$ cat config.mk
export PLATFORM = asap7
export DESIGN_NAME = shift_add_seq_mul
export DESIGN_NICKNAME = d
export VERILOG_FILES = /design/src/rtl/shift_add_seq_mul.sv
export SDC_FILE = /design/constraint.sdc
export NUM_CORES = 1
export LEC_CHECK = 0
export ABC_CLOCK_PERIOD_IN_PS = 660
export BUFFER_PORTS_ARGS = -buffer_cell BUFx4_ASAP7_75t_R
export CAP_MARGIN = 5
export CORE_MARGIN = 1.2
export CORE_UTILIZATION = 54
export CORNER = TC
export DETAILED_ROUTE_END_ITERATION = 8
export PLACE_DENSITY = 0.79
export SLEW_MARGIN = 5
export SYNTH_ARGS = -nofsm -noshare
export SYNTH_HDL_FRONTEND = slang
export SYNTH_SLANG_ARGS = --single-unit
export TNS_END_PERCENT = 1
$ cat constraint.sdc
# times in ps, capacitances in fF
create_clock -name clk -period 660 [get_ports clk]
set_clock_uncertainty 5 [all_clocks]
set_input_delay 0 -clock clk [delete_from_list [all_inputs] [get_ports clk]]
set_output_delay 0 -clock clk [all_outputs]
set_load 5 [all_outputs]
$ cat src/rtl/shift_add_seq_mul.sv
// Shift-add constant-multiply sequencer: one sample in, NCOEF products out
// (sample*COEF[0..NCOEF-1]) over a valid/ready stream with backpressure.
//
// state | meaning
// ------+-----------------------------------------------
// IDLE  | no sample held, out_valid=0, ready for input
// RUN   | sample held, current product valid on outputs
module shift_add_seq_mul #(
   parameter int                     DW    = 8,
   parameter int                     CW    = 4,
   parameter int                     NCOEF = 4,
   parameter logic [NCOEF*CW-1:0]    COEFS = {4'd8, 4'd7, 4'd3, 4'd1},
   localparam int                    OW    = DW + CW,
   localparam int                    IW    = (NCOEF > 1) ? $clog2(NCOEF) : 1
) (
   input  logic          clk,
   input  logic          rst,
   input  logic          in_valid,
   output logic          in_ready,
   input  logic [DW-1:0] d,
   output logic          out_valid,
   input  logic          out_ready,
   output logic [OW-1:0] out,
   output logic [IW-1:0] out_idx,
   output logic          out_last,
   output logic          busy
);

   localparam logic [0:0] ST_IDLE = 1'b0;
   localparam logic [0:0] ST_RUN  = 1'b1;

   logic [0:0]    r_state;
   logic [DW-1:0] r_sample;
   logic [OW-1:0] r_out;
   logic [IW-1:0] r_out_idx;
   logic          r_out_last;

   logic          w_fire;
   logic          w_accept;
   logic          w_in_ready;
   logic [IW-1:0] w_idx_next;
   logic [IW-1:0] w_sel_idx;
   logic [DW-1:0] w_sel_sample;
   logic [CW-1:0] w_sel_coef;
   logic [OW-1:0] w_product;

   function automatic logic [OW-1:0] f_shift_add(input logic [DW-1:0] sample,
                                                 input logic [CW-1:0] coef);
      logic [OW-1:0] acc;
      acc = '0;
      for (int b = 0; b < CW; b++) begin
         if (coef[b]) acc = acc + ({{CW{1'b0}}, sample} << b);
      end
      return acc;
   endfunction

   assign w_fire     = (r_state == ST_RUN) & out_ready;
   assign w_in_ready = (r_state == ST_IDLE) | (w_fire & r_out_last);
   assign w_accept   = in_valid & w_in_ready;
   assign w_idx_next = r_out_idx + IW'(1);

   // A new sample always restarts at index 0; d only reaches the datapath on accept.
   assign w_sel_idx    = w_accept ? '0 : w_idx_next;
   assign w_sel_sample = w_accept ? d  : r_sample;

   always_comb begin
      w_sel_coef = '0;
      for (int i = 0; i < NCOEF; i++) begin
         if (w_sel_idx == IW'(i)) w_sel_coef = COEFS[i*CW +: CW];
      end
   end

   assign w_product = f_shift_add(w_sel_sample, w_sel_coef);

   always_ff @(posedge clk or negedge rst) begin
      if (!rst) begin
         r_state    <= ST_IDLE;
         r_sample   <= '0;
         r_out      <= '0;
         r_out_idx  <= '0;
         r_out_last <= 1'b0;
      end else if (w_accept) begin
         r_state    <= ST_RUN;
         r_sample   <= d;
         r_out      <= w_product;
         r_out_idx  <= '0;
         r_out_last <= (NCOEF == 1);
      end else if (w_fire && !r_out_last) begin
         r_out      <= w_product;
         r_out_idx  <= w_idx_next;
         r_out_last <= (w_idx_next == IW'(NCOEF - 1));
      end else if (w_fire) begin
         r_state <= ST_IDLE;
      end
   end

   assign in_ready  = w_in_ready;
   assign out_valid = (r_state == ST_RUN);
   assign out       = r_out;
   assign out_idx   = r_out_idx;
   assign out_last  = r_out_last;
   assign busy      = (r_state == ST_RUN);

endmodule

* Word-level counts from Yosys, hierarchy flattened
Cells that the tools add are included.
Cells by class: mux-type cells 19, reductions and logical operators 6, eq/ne operators 5, bitwise operators 5, add/subtract/negate cells 4
Operators by type and width (count):
- 2-to-1 mux 12 bit | 5
- 2-to-1 mux 8 bit | 2
- adder 12 x 10 -> 12 bit | 1
- adder 12 x 11 -> 12 bit | 1
- adder 12 x 9 -> 12 bit | 1
- 2-to-1 mux 2 bit | 4
- == test 2 bit, second input constant | 3
- 2-to-1 mux 1 bit | 6
- 2-to-1 mux 4 bit | 1
- nonzero test 2 bit | 2
- AND 1 bit | 3
- 2-to-1 mux 3 bit | 1
- adder 2 x 1 -> 2 bit, second input constant | 1
- == test 2 x 1 -> 1 bit, second input constant | 1
- zero test 2 bit | 1
- != test 2 bit, second input constant | 1
- AND reduction 2 bit | 1
- logical AND 1 bit | 1
- zero test 1 bit | 1
- inverter 1 bit | 1
- OR 1 bit | 1
Storage, ports and cells: logic and storage cells 44, output and inout port bits 18, input bits 12, bits in registers 24

* Logic depth before layout (Yosys ltp)
Gate-level depths: netlist of the first run.
word-level depth 19, gate-level depth with buffers 27, mapped depth without buffers 25

* Worst setup path before layout of the first run
Ideal clock, no wire load.
kind register to register, start point reg r_out_last (netlist: out_last), end point reg r_out[8] (netlist: out[8]), slack -79.0 ps, buffers on the path 2, library setup time 8.5 ps, arrival 725.5 ps, data required time 646.5 ps, stages on the path, launching flop included 28, period minus slack after synthesis 739.0 ps, cells stage by stage DFFASRHQNx1 INVx4 AO21x1 BUFx6f AO32x1 BUFx3 INVx2 AND2x2 AND3x1 OA21x2 AO21x1 AOI22x1 FAx1 INVx1 FAx1 OR3x1 OA21x2 FAx1 INVx1 FAx1 INVx1 FAx1 INVx1 FAx1 XNOR2x2 AO21x1 OR3x1 OA21x2
On the way: elaborated cells on any way between the ends 25, those cells by class add/sub: 3; eq/ne: 3; mux: 12; bitwise: 3; reduce/logical: 4
RTL lines:
- start: declaration | RTL line 36 | logic r_out_last;
- start signal: assignment | RTL line 87 | r_out_last <= (NCOEF == 1);
- start signal: assignment | RTL line 91 | r_out_last <= (w_idx_next == IW'(NCOEF - 1));
- AND 1 bit * | RTL line 58 | assign w_in_ready = (r_state == ST_IDLE) | (w_fire & r_out_last);
- OR 1 bit * | RTL line 58
- AND 1 bit * | RTL line 59 | assign w_accept = in_valid & w_in_ready;
- 2-to-1 mux 8 bit *
- net w_sel_sample[0] | RTL line 43 | logic [DW-1:0] w_sel_sample;
- 2-to-1 mux 8 bit | RTL line 52 | if (coef[b]) acc = acc + ({{CW{1'b0}}, sample} << b);
- adder 12 x 9 -> 12 bit | RTL line 52
- 2-to-1 mux 12 bit | RTL line 52
- adder 12 x 10 -> 12 bit | RTL line 52
- 2-to-1 mux 12 bit | RTL line 52
- adder 12 x 11 -> 12 bit | RTL line 52
- 2-to-1 mux 12 bit * | RTL line 52
- 2-to-1 mux 12 bit | RTL line 88 | end else if (w_fire && !r_out_last) begin
- 2-to-1 mux 12 bit * | RTL line 82 | end else if (w_accept) begin
- end signal: assignment | RTL line 85 | r_out <= w_product;
- end signal: assignment | RTL line 89 | r_out <= w_product;
- end: declaration | RTL line 34 | logic [OW-1:0] r_out;
The timed path passes the listed nets; every way through them passes the cells marked *. The select of a mux whose other input is x is not followed. A chain may end at the register's enable or synchronous reset.

* Worst setup path in the final report of the first run
Ends and elaborated chain as after synthesis.

==> impl_metrics.yaml, run 1 <==
grt:
  grt_pass1_wl_um: 1208
  grt_pass1_vias: 2655
  track_usage_pct: 8.290
  overflow: 0
  grt_max_degree: 24
clock_network:
  h-tree-depth: 1
  clkLatencyLatePin_ps: 51
  clock-sinks: 23
  root_buffer: "BUFx2"
  clkTransAtPathRegs_ps: 46
  cts_tree: "done"
  numCtsBuffers: 3
  cts_buffer_depth: 2
synth:
  syn_area_sq_um: 35.05
  avgSynthCellArea_sq_um: 0.1239
  synth_area_leader_cell: "DFFASRHQNx1"
  ys_seq_elements: 23
  synth_top_area_share_pct: 24.88
  seq_area_frac_synth_pct: 24.88
  synth.distinct_cells: 44
  synthCells: 283
  synthTopCellsByArea: "DFFASRHQNx1 (25%), OA21x2 (7.3%), AND2x2 (5.7%)"
  yosys_warnings: 1
placed_design:
  dpl_cell_area_sq_um: 42.57
  hpwlAfterDp_um: 590.7
  place_ws_ps: -37.47
  gp_congestion: 0.5466
  io_buffers: 28
layout:
  area_growth_pct: 24.75
  diodes: 0
  final_common_cell: "BUFx3"
  nets: 394
  layout_common_cells: "BUFx3 (46), INVx1 (33), BUFx4 (28)"
  drive_gt1_share_pct: 47.33
  fin_area_sq_um: 43.73
timing:
  rsz0062_at_grt: "true"
  setup-violations-final: 3
  hold-worst-slack_ps: 2.243
  fmax_mhz: 1426
  hold_violations: 0
  relSlewSlack_pct: 67.04
  setup_tns_ps: -90.05
  tightest_slew_ps: 105.5
  period_needed_ps: 701.0
  drv_slew: 0
  timing.final.ws_setup_ps: -41.02
  period_share_pct: 106.2
critical_path:
  cp.required_ps: 705
  crit_type: "flop to flop"
  timing.rr.start: "out_last"
  ff2ff_path_depth: 24
  crit_arrival_ps: 746
  reg2reg_to: "out[8]"
  setup.worst_path.start: "out_last"
  r2r_slack_ps: -41
  crit_fanout: 5
  crit_path_end_kind: "flop"
  start_kind: "flop"
floorplan:
  core-area_sq_um: 62.58
  start_util_pct: 56.01
  die-area_sq_um: 109.3
  io_pins: 30
  dieWidth_um: 10.46
  rows: 29
  die_h_um: 10.46
outcome:
  status: "finished with violations"
  violations: "negative setup slack"
drt:
  num_vias: 2853
  drt_wl_total_um: 723
  ant_nets: 0
  viasPerCell: 6.604
  firstDrtPassIters: 4
  drc_errors: 0
  drt_iter0_markers: 65
  wl_per_cell_um: 1.674
worst_hold_path:
  hp-start: "in_valid"
  hold_depth: 5
  hold_class: "input pin to flop"
  hold_end: "busy"
run:
  maxCapViolations: 0
[metrics by stage]
stage	std cells	utilization [%]
finish	432	69.87
global route	432	69.87
CTS	431	69.73
detailed placement	417	68.03
global placement	417	68.03
floorplan	305	-
[state kept, by name, summed over array words and instances (netlist names)]
signal    flops
out_last      1
r_sample      8
out          11
out_idx       2
busy          1
[Yosys cell counts, drive strengths merged]
| cell type | count |
|---|---|
| NOR2 | 4 |
| FA | 7 |
| TIEHI | 1 |
| AND4 | 6 |
| NAND3 | 5 |
| XNOR2 | 8 |
| AO31 | 1 |
| AO21 | 22 |
| OA221 | 1 |
| AOI22 | 2 |
| OAI21 | 7 |
| AOI211 | 2 |
| DFFASRHQN | 23 |
| XOR2 | 1 |
| OA22 | 1 |
| AO221 | 3 |
| TIELO | 1 |
| BUF | 20 |
| OA21 | 25 |
| AND2 | 23 |
| AO32 | 7 |
| AOI21 | 5 |
| AO211 | 2 |
| NAND2 | 17 |
| AND3 | 10 |
| OA31 | 2 |
| OR2 | 4 |
| MAJ | 2 |
| INV | 43 |
| AO22 | 1 |
| OR4 | 3 |
| OA211 | 7 |
| OR3 | 13 |
| OAI22 | 4 |
[cell type report]
class / count / area (sq um)
clock buffer: 3 / 0.2187
clock inverter: 1 / 0.08748
fill: 329 / 18.85
inverter: 43 / 2.129
multi-input combinational: 195 / 22.00
sequential: 23 / 8.719
tap: 58 / 1.691
tie: 24 / 1.050
timing repair buffer: 85 / 7.829
[layer usage]
layer  share of wire, %  GRT usage (%)  routed length, um
M7                    0              0                  0
M5                  2.1          1.402                 15
M6                    0              0                  0
M3                   53          18.47                383
M2                   35          18.47                252
M4                   10          1.425                 72
[critical path, stage by stage (launching register included)]
cell and delay (ps):
DFFASRHQNx1 83, OR3x1 46, AO32x1 41, INVx2 11
AND2x2 21, AND3x1 24, OA21x2 21, AO21x1 17
AOI22x1 16, FAx1 29, INVx1 23, FAx1 47
OR3x1 31, OA21x2 22, FAx1 24, INVx1 17
FAx1 23, INVx1 18, FAx1 23, INVx1 20
FAx1 28, XNOR2x2 41, AO21x1 20, OR3x1 29
OA21x2 18
[what timing repair did]
action | in CTS | in global routing
hold endpoints to repair | 30 | 0
setup buffers | 1 | 1
hold buffers | 9 | 0
gates resized for setup | 1 | 0
endpoints found under the setup margin | 3 | 4
pin swaps | 6 | 4
[kinds of logic (layout without fill, tap and decap cells)]
group | count (synthesis) | after routing | synth area share [%]
fa+ha+maj | 9 | 9 | 4.825
xor+xnor | 9 | 9 | 4.201
other cells | 2 | 24 | 0.2496
simple gates | 85 | 85 | 22.84
compound gates | 92 | 92 | 30.91
flops | 23 | 23 | 24.88
buf+inv | 63 | 132 | 12.10
[how the worst max path moves through the flow]
| stage | end | cells after the start |
|---|---|---|
| final | out[8] | 24 |
| after global placement | out[8] | 25 |
| after detailed placement | out[8] | 25 |
| after floorplan | out[8] | 27 |
| after global routing | out[8] | 24 |
| after CTS | out[8] | 24 |
Power of run 1 is left out: the tool's default activity adds up to more than one toggle a clock period on the data nets, which glitch-free logic cannot reach.
==> inputs of run 2 (changes only) <==
--- a/config.mk
+++ b/config.mk
@@ -5,6 +5,7 @@
 export SDC_FILE = /design/constraint.sdc
 export NUM_CORES = 1
 export LEC_CHECK = 0
+export ABC_AREA = 1
 export ABC_CLOCK_PERIOD_IN_PS = 660
 export BUFFER_PORTS_ARGS = -buffer_cell BUFx4_ASAP7_75t_R
 export CAP_MARGIN = 5
@@ -12,7 +13,7 @@
 export CORE_UTILIZATION = 54
 export CORNER = TC
 export DETAILED_ROUTE_END_ITERATION = 8
-export PLACE_DENSITY = 0.79
+export PLACE_DENSITY = 0.78
 export SLEW_MARGIN = 5
 export SYNTH_ARGS = -nofsm -noshare
 export SYNTH_HDL_FRONTEND = slang
==> run 2 against run 1 <==
  * The flow still finishes with violations (negative setup slack)
  * Critical path depth down 1
  * Global-route usage up 0.62 points
  * Count of clock-buffer cells in the layout up 1
  * Critical path type unchanged
==> impl_metrics.yaml, run 2 <==
outcome:
  status: "finished with violations"
  violations: "negative setup slack"
drt:
  viasPerCell: 6.343
  drt-m2-wl_um: 312
  ant_nets: 0
  wl_per_cell_um: 1.681
  drt_wl_total_um: 844
  drc_errors: 0
  route.m3.wl_um: 448
  drt_iter0_markers: 63
  firstDrtPassIters: 3
  num_vias: 3184
  route.m4.wl_um: 65
clock_network:
  clkLatencyLatePin_ps: 50
  cts_tree: "done"
  h-tree-depth: 1
  cts_buffer_depth: 2
  numCtsBuffers: 3
  clock-sinks: 23
  clkTransAtPathRegs_ps: 41
  root_buffer: "BUFx2"
timing:
  setup-violations-final: 3
  relSlewSlack_pct: 63.66
  timing.final.ws_setup_ps: -43.84
  tightest_slew_ps: 116.3
  setup_tns_ps: -115.3
  fmax_mhz: 1421
  drv_slew: 0
  hold_violations: 0
  period_needed_ps: 703.8
  period_share_pct: 106.6
  rsz0062_at_grt: "true"
layout:
  layout_common_cells: "INVx1 (56), BUFx3 (53), OAI21x1 (34)"
  diodes: 0
  area_growth_pct: 27.62
  final_util_pct: 73.25
  nets: 462
  drive_gt1_share_pct: 36.20
  final_common_cell: "INVx1"
  largest_register_ffs: 11
floorplan:
  rows: 30
  die-area_sq_um: 119.1
  die_h_um: 10.92
  core-area_sq_um: 68.23
  start_util_pct: 57.39
  io_pins: 30
  dieWidth_um: 10.92
run:
  maxCapViolations: 0
synth:
  yosys_warnings: 1
  ys_seq_elements: 23
  synth_top_area_share_pct: 22.26
  synth_area_leader_cell: "DFFASRHQNx1"
  ys_async_sr_fraction_pct: 100.0
  seq_area_frac_synth_pct: 22.26
  synthFlopType: "DFFASRHQNx1"
  synth_common_cells: "INVx1 (57), NAND2x1 (36), OAI21x1 (34)"
  synthCells: 332
  syn_area_sq_um: 39.16
  avgSynthCellArea_sq_um: 0.1180
  synth.distinct_cells: 32
  yosysMostFrequentCell: "INVx1"
  synthTopCellsByArea: "DFFASRHQNx1 (22%), OAI21x1 (10%), AOI21x1 (9.8%)"
worst_hold_path:
  hold_depth: 4
  hold_end: "busy"
  hold_class: "input pin to flop"
  hp-start: "in_valid"
critical_path:
  worstPathCellList: "INVx2 -> OAI21x1 -> BUFx6f -> AOI21x1 -> INVx2 -> NAND2x2 -> XOR2x2 -> XOR2x2 -> AO21x1 -> FAx1 -> INVx1 -> FAx1 -> AND3x1 -> AO21x1 -> FAx1 -> INVx1 -> FAx1 -> INVx1 -> FAx1 -> INVx1 -> FAx1 -> OAI21x1 -> OA22x2"
  reg2reg_to: "out[7]"
  start_kind: "flop"
  crit_type: "flop to flop"
  crit_fanout: 4
  max_stage_delay_ps: 73
  cp.required_ps: 689
  r2r_slack_ps: -44
  cpMostUsedCell: "FAx1"
  timing.rr.start: "busy"
  crit_arrival_ps: 732
  cp_slowest_cell: "DFFASRHQNx1"
  crit_path_end_kind: "flop"
  ff2ff_path_depth: 23
grt:
  grt_pass1_vias: 3072
  grt_pass1_wl_um: 1406
  overflow: 0
  track_usage_pct: 8.911
  grt_max_degree: 24
placed_design:
  gp_congestion: 0.5984
  hpwlAfterDp_um: 713.6
  io_buffers: 28
[run 2: cell types whose count changed after synthesis, moves of 7 or more]
cell and delta:
NOR2x2 +7, XOR2x2 +15, OAI21x1 +27, OA21x2 -20
AND2x2 -17, NAND2x1 +20, OR3x1 -12, OA211x2 -7
BUFx2 -7, AOI21x1 +28, INVx1 +23, NOR2x1 +21
[run 2: stage by stage]
step	std cells	cell area, sq um	hold WS (ps)	setup slack (ps)
after detailed placement	487	48.83	7.568	-44.48
after CTS	502	49.97	2.057	-40.83
after global placement	487	48.83	7.322	-20.77
after floorplan	354	40.37	-26.16	-65.76
after global routing	502	49.98	2.501	-68.46
final	502	49.98	3.745	-43.84
[run 2: cells by family (layout without fill, tap and decap cells)]
logic type | after synthesis | after routing | share of synthesized area [%]
xor gates and xnor gates | 17 | 17 | 6.962
DFF | 23 | 23 | 22.26
buffers and inverters | 76 | 164 | 10.54
adders and majority gates | 9 | 9 | 4.319
and+or+nand+nor | 102 | 102 | 26.43
other | 2 | 24 | 0.2234
AOI/OAI and AO/OA | 103 | 103 | 29.26
[run 2: worst max-delay path, delay by kind of cell, from the launching register on]
family | cells | cell delay, ps
adders and majority gates | 6 | 230
buffers and inverters | 7 | 140
AOI/OAI and AO/OA | 6 | 140
DFF | 1 | 73
xor gates and xnor gates | 2 | 58
and+or+nand+nor | 2 | 38
[run 2: per-layer routing]
metal	vias to the layer above	share of wire, %	GRT usage [%]
M2	1755	37	20.13
M7	-	0	0
M5	0	2.1	1.961
M1	1237	-	-
M4	16	7.7	1.031
M6	0	0	0
M3	176	53	19.55
[run 2: worst max path at each step]
stage / startpoint / endpoint / slack (ps) / cells past startpoint
3_3_place_gp: busy / out[7] / -21 / 23
2_1_floorplan: busy / out[8] / -66 / 23
5_1_grt: busy / out[7] / -68 / 23
4_1_cts: busy / out[7] / -41 / 23
6_report: busy / out[7] / -44 / 23
3_5_place_dp: out_last / out[7] / -44 / 24
[run 2: what timing repair did]
item	4_1_cts	5_1_grt
pin swaps	3	2
hold buffers	9	0
endpoints found under the hold margin	28	0
setup buffers	2	0
setup endpoints to repair	4	4
gates resized for setup	1	1
[run 2: area by class of cell]
cell class	count	area (sq um)
multi-input cells	231	26.48
fillers	374	18.25
flip-flops and latches	23	8.719
repair buffers	92	8.442
inverters	68	3.251
well taps	60	1.750
tie cells	24	1.050
clock buffers	4	0.2916
Power of run 2 is left out for the same reason.
==> inputs of run 3 (changes only) <==
--- a/config.mk
+++ b/config.mk
@@ -6,14 +6,14 @@
 export NUM_CORES = 1
 export LEC_CHECK = 0
 export ABC_AREA = 1
-export ABC_CLOCK_PERIOD_IN_PS = 660
+export ABC_CLOCK_PERIOD_IN_PS = 669
 export BUFFER_PORTS_ARGS = -buffer_cell BUFx4_ASAP7_75t_R
 export CAP_MARGIN = 5
 export CORE_MARGIN = 1.2
-export CORE_UTILIZATION = 54
+export CORE_UTILIZATION = 60
 export CORNER = TC
 export DETAILED_ROUTE_END_ITERATION = 8
-export PLACE_DENSITY = 0.78
+export PLACE_DENSITY = 0.82
 export SLEW_MARGIN = 5
 export SYNTH_ARGS = -nofsm -noshare
 export SYNTH_HDL_FRONTEND = slang
==> constraint.sdc (replaced) <==
# times in ps, capacitances in fF
create_clock -name clk -period 669 [get_ports clk]
set_clock_uncertainty 5 [all_clocks]
set_input_delay 0 -clock clk [delete_from_list [all_inputs] [get_ports clk]]
set_output_delay 0 -clock clk [all_outputs]
set_load 5 [all_outputs]
==> run 3 against run 2 <==
  * The flow still finishes with violations (negative setup slack)
  * Count of clock-buffer cells in the layout is the same
  * Final cell count shrank 1.8%
  * Setup slack gained 14 ps
  * Worst hold slack lost 0.20 ps
  * Via count shrank 0.69%
  * Critical path depth grew 1
  * Non-clock buffer count shrank 7
  * Global-route usage grew 0.63 points
  * Sequential share of layout area grew 0.22 points
  * Sequential cell count is the same
  * Maximum frequency grew 0.69%
  * Die area shrank 7.8%
  * Critical endpoint unchanged
  * Highest routed layer unchanged
==> impl_metrics.yaml, run 3 (synthesized netlist as in run 2, its figures left out) <==
clock_network:
  h-tree-depth: 1
  clkTransAtPathRegs_ps: 41
  cts_tree: "done"
  clock-sinks: 23
  root_buffer: "BUFx2"
  clkLatencyLatePin_ps: 50
  numCtsBuffers: 3
  cts_buffer_depth: 2
layout:
  fillCellCount: 327
  layout_common_cells: "INVx1 (57), BUFx3 (44), OAI21x1 (34)"
  nets: 455
  drive_gt1_share_pct: 34.71
  final_util_pct: 78.89
  largest_register_ffs: 11
  final_common_cell: "INVx1"
  area_growth_pct: 26.06
  diodes: 0
critical_path:
  max_stage_delay_ps: 71
  timing.rr.start: "out_last"
  crit_arrival_ps: 727
  cp_slowest_cell: "DFFASRHQNx1"
  ff2ff_path_depth: 24
  worstPathCellList: "BUFx3 -> INVx4 -> AOI21x1 -> NOR2x2 -> NAND2x2 -> NAND2x2 -> NAND2x2 -> AND3x1 -> XOR2x2 -> AO21x1 -> FAx1 -> INVx1 -> FAx1 -> AND3x1 -> AO21x1 -> FAx1 -> INVx1 -> FAx1 -> INVx1 -> FAx1 -> INVx1 -> FAx1 -> OAI21x1 -> OA22x2"
  cpMostUsedCell: "FAx1"
  crit_path_end: "out[7]"
  crit_type: "flop to flop"
  crit_fanout: 3
  crit_path_end_kind: "flop"
  r2r_slack_ps: -30
  crit_family: "adder cells"
  reg2reg_to: "out[7]"
  start_kind: "flop"
  cp_num_cells: 24
  cp.required_ps: 697
  critPathBufInv: 6
  setup.worst_path.start: "out_last"
worst_hold_path:
  hold_depth: 3
  hold_class: "input pin to flop"
timing:
  setup_tns_ps: -76.47
  timing.final.ws_setup_ps: -30.04
  setup-violations-final: 3
  drv_slew: 0
  relSlewSlack_pct: 62.40
  fmax_mhz: 1431
  tightest_slew_ps: 120.3
  period_share_pct: 104.5
  hold_violations: 0
  period_needed_ps: 699.0
  rsz0062_at_grt: "true"
  hold-worst-slack_ps: 3.542
drt:
  drt_wl_total_um: 827
  viasPerCell: 6.414
  drc_errors: 0
  wl_per_cell_um: 1.677
  num_vias: 3162
  drt_iter0_markers: 74
  ant_nets: 0
  firstDrtPassIters: 2
floorplan:
  die-area_sq_um: 109.8
  io_pins: 30
  core-area_sq_um: 62.58
  start_util_pct: 62.58
  dieWidth_um: 10.48
  die_h_um: 10.48
  rows: 29
placed_design:
  hpwlAfterDp_um: 698.8
  io_buffers: 28
  gp_congestion: 0.5899
grt:
  track_usage_pct: 9.537
  gr-usage-m2_pct: 21.98
  grtUsagem4_pct: 1.425
  top_usage_layer: "M2"
  grt_use_m3_pct: 20.19
  overflow: 0
  grt_max_degree: 24
  grt_pass1_wl_um: 1374
  grt_pass1_vias: 2941
outcome:
  status: "finished with violations"
  violations: "negative setup slack"
run:
  maxCapViolations: 0
-- run 3: cell count changes in the layout (fill, tap and decap cells not counted) --
cell,before,now
AO21x2,2,1
BUFx4f,0,1
INVx2,8,7
INVx1,56,57
BUFx6f,2,3
BUFx3,53,44
AO21x1,21,22
-- run 3: cell type report --
cell class	count	area, sq um	area share, %
clock buffer	4	0.2916	0.5907
inverter	68	3.237	6.556
multi-input combinational	231	26.46	53.60
sequential	23	8.719	17.66
tap	58	1.691	3.426
tie	24	1.050	2.126
timing repair buffer	85	7.917	16.04
-- run 3: routing by layer --
metal | wire [um] | up-vias
M4 | 95 | 19
M6 | 0 | 0
M3 | 421 | 200
M1 | - | 1223
M7 | 0 | -
M2 | 286 | 1720
M5 | 23 | 0
-- run 3: worst min-delay path by stage --
stage          startpoint          end  slack (ps)
6_report        out_ready     out_last           4
5_1_grt          in_valid  r_sample[6]           3
4_1_cts          in_valid  r_sample[6]           3
3_5_place_dp          rst       out[0]           7
3_3_place_gp          rst       out[0]           7
2_1_floorplan         rst         busy         -26
-- run 3: worst register-to-register path: stages (launching register included) --
cell and delay, ps:
DFFASRHQNx1 71, BUFx3 26, INVx4 8, AOI21x1 20, NOR2x2 22, NAND2x2 18, NAND2x2 14, NAND2x2 15
AND3x1 26, XOR2x2 29, AO21x1 29, FAx1 34, INVx1 24, FAx1 55, AND3x1 22, AO21x1 28
FAx1 24, INVx1 17, FAx1 23, INVx1 17, FAx1 34, INVx1 23, FAx1 57, OAI21x1 17
OA22x2 26
-- run 3: repair_timing --
action                                  in CTS  in global routing
endpoints found under the setup margin       3                  3
hold buffers                                 9                  0
resized for setup                            0                  1
hold endpoints to repair                    28                  0
setup buffers                                2                  0
pin swaps                                    3                  1
-- run 3: stage by stage --
stage / cell area [sq um] / cells / setup WS (ps)
final: 49.37 / 493 / -30.04
after global placement: 48.22 / 478 / -11.22
after detailed placement: 48.22 / 478 / -25.37
after global routing: 49.37 / 493 / -51.96
after CTS: 49.34 / 493 / -22.66
after floorplan: 40.37 / 354 / -56.76
Power of run 3 is left out for the same reason.
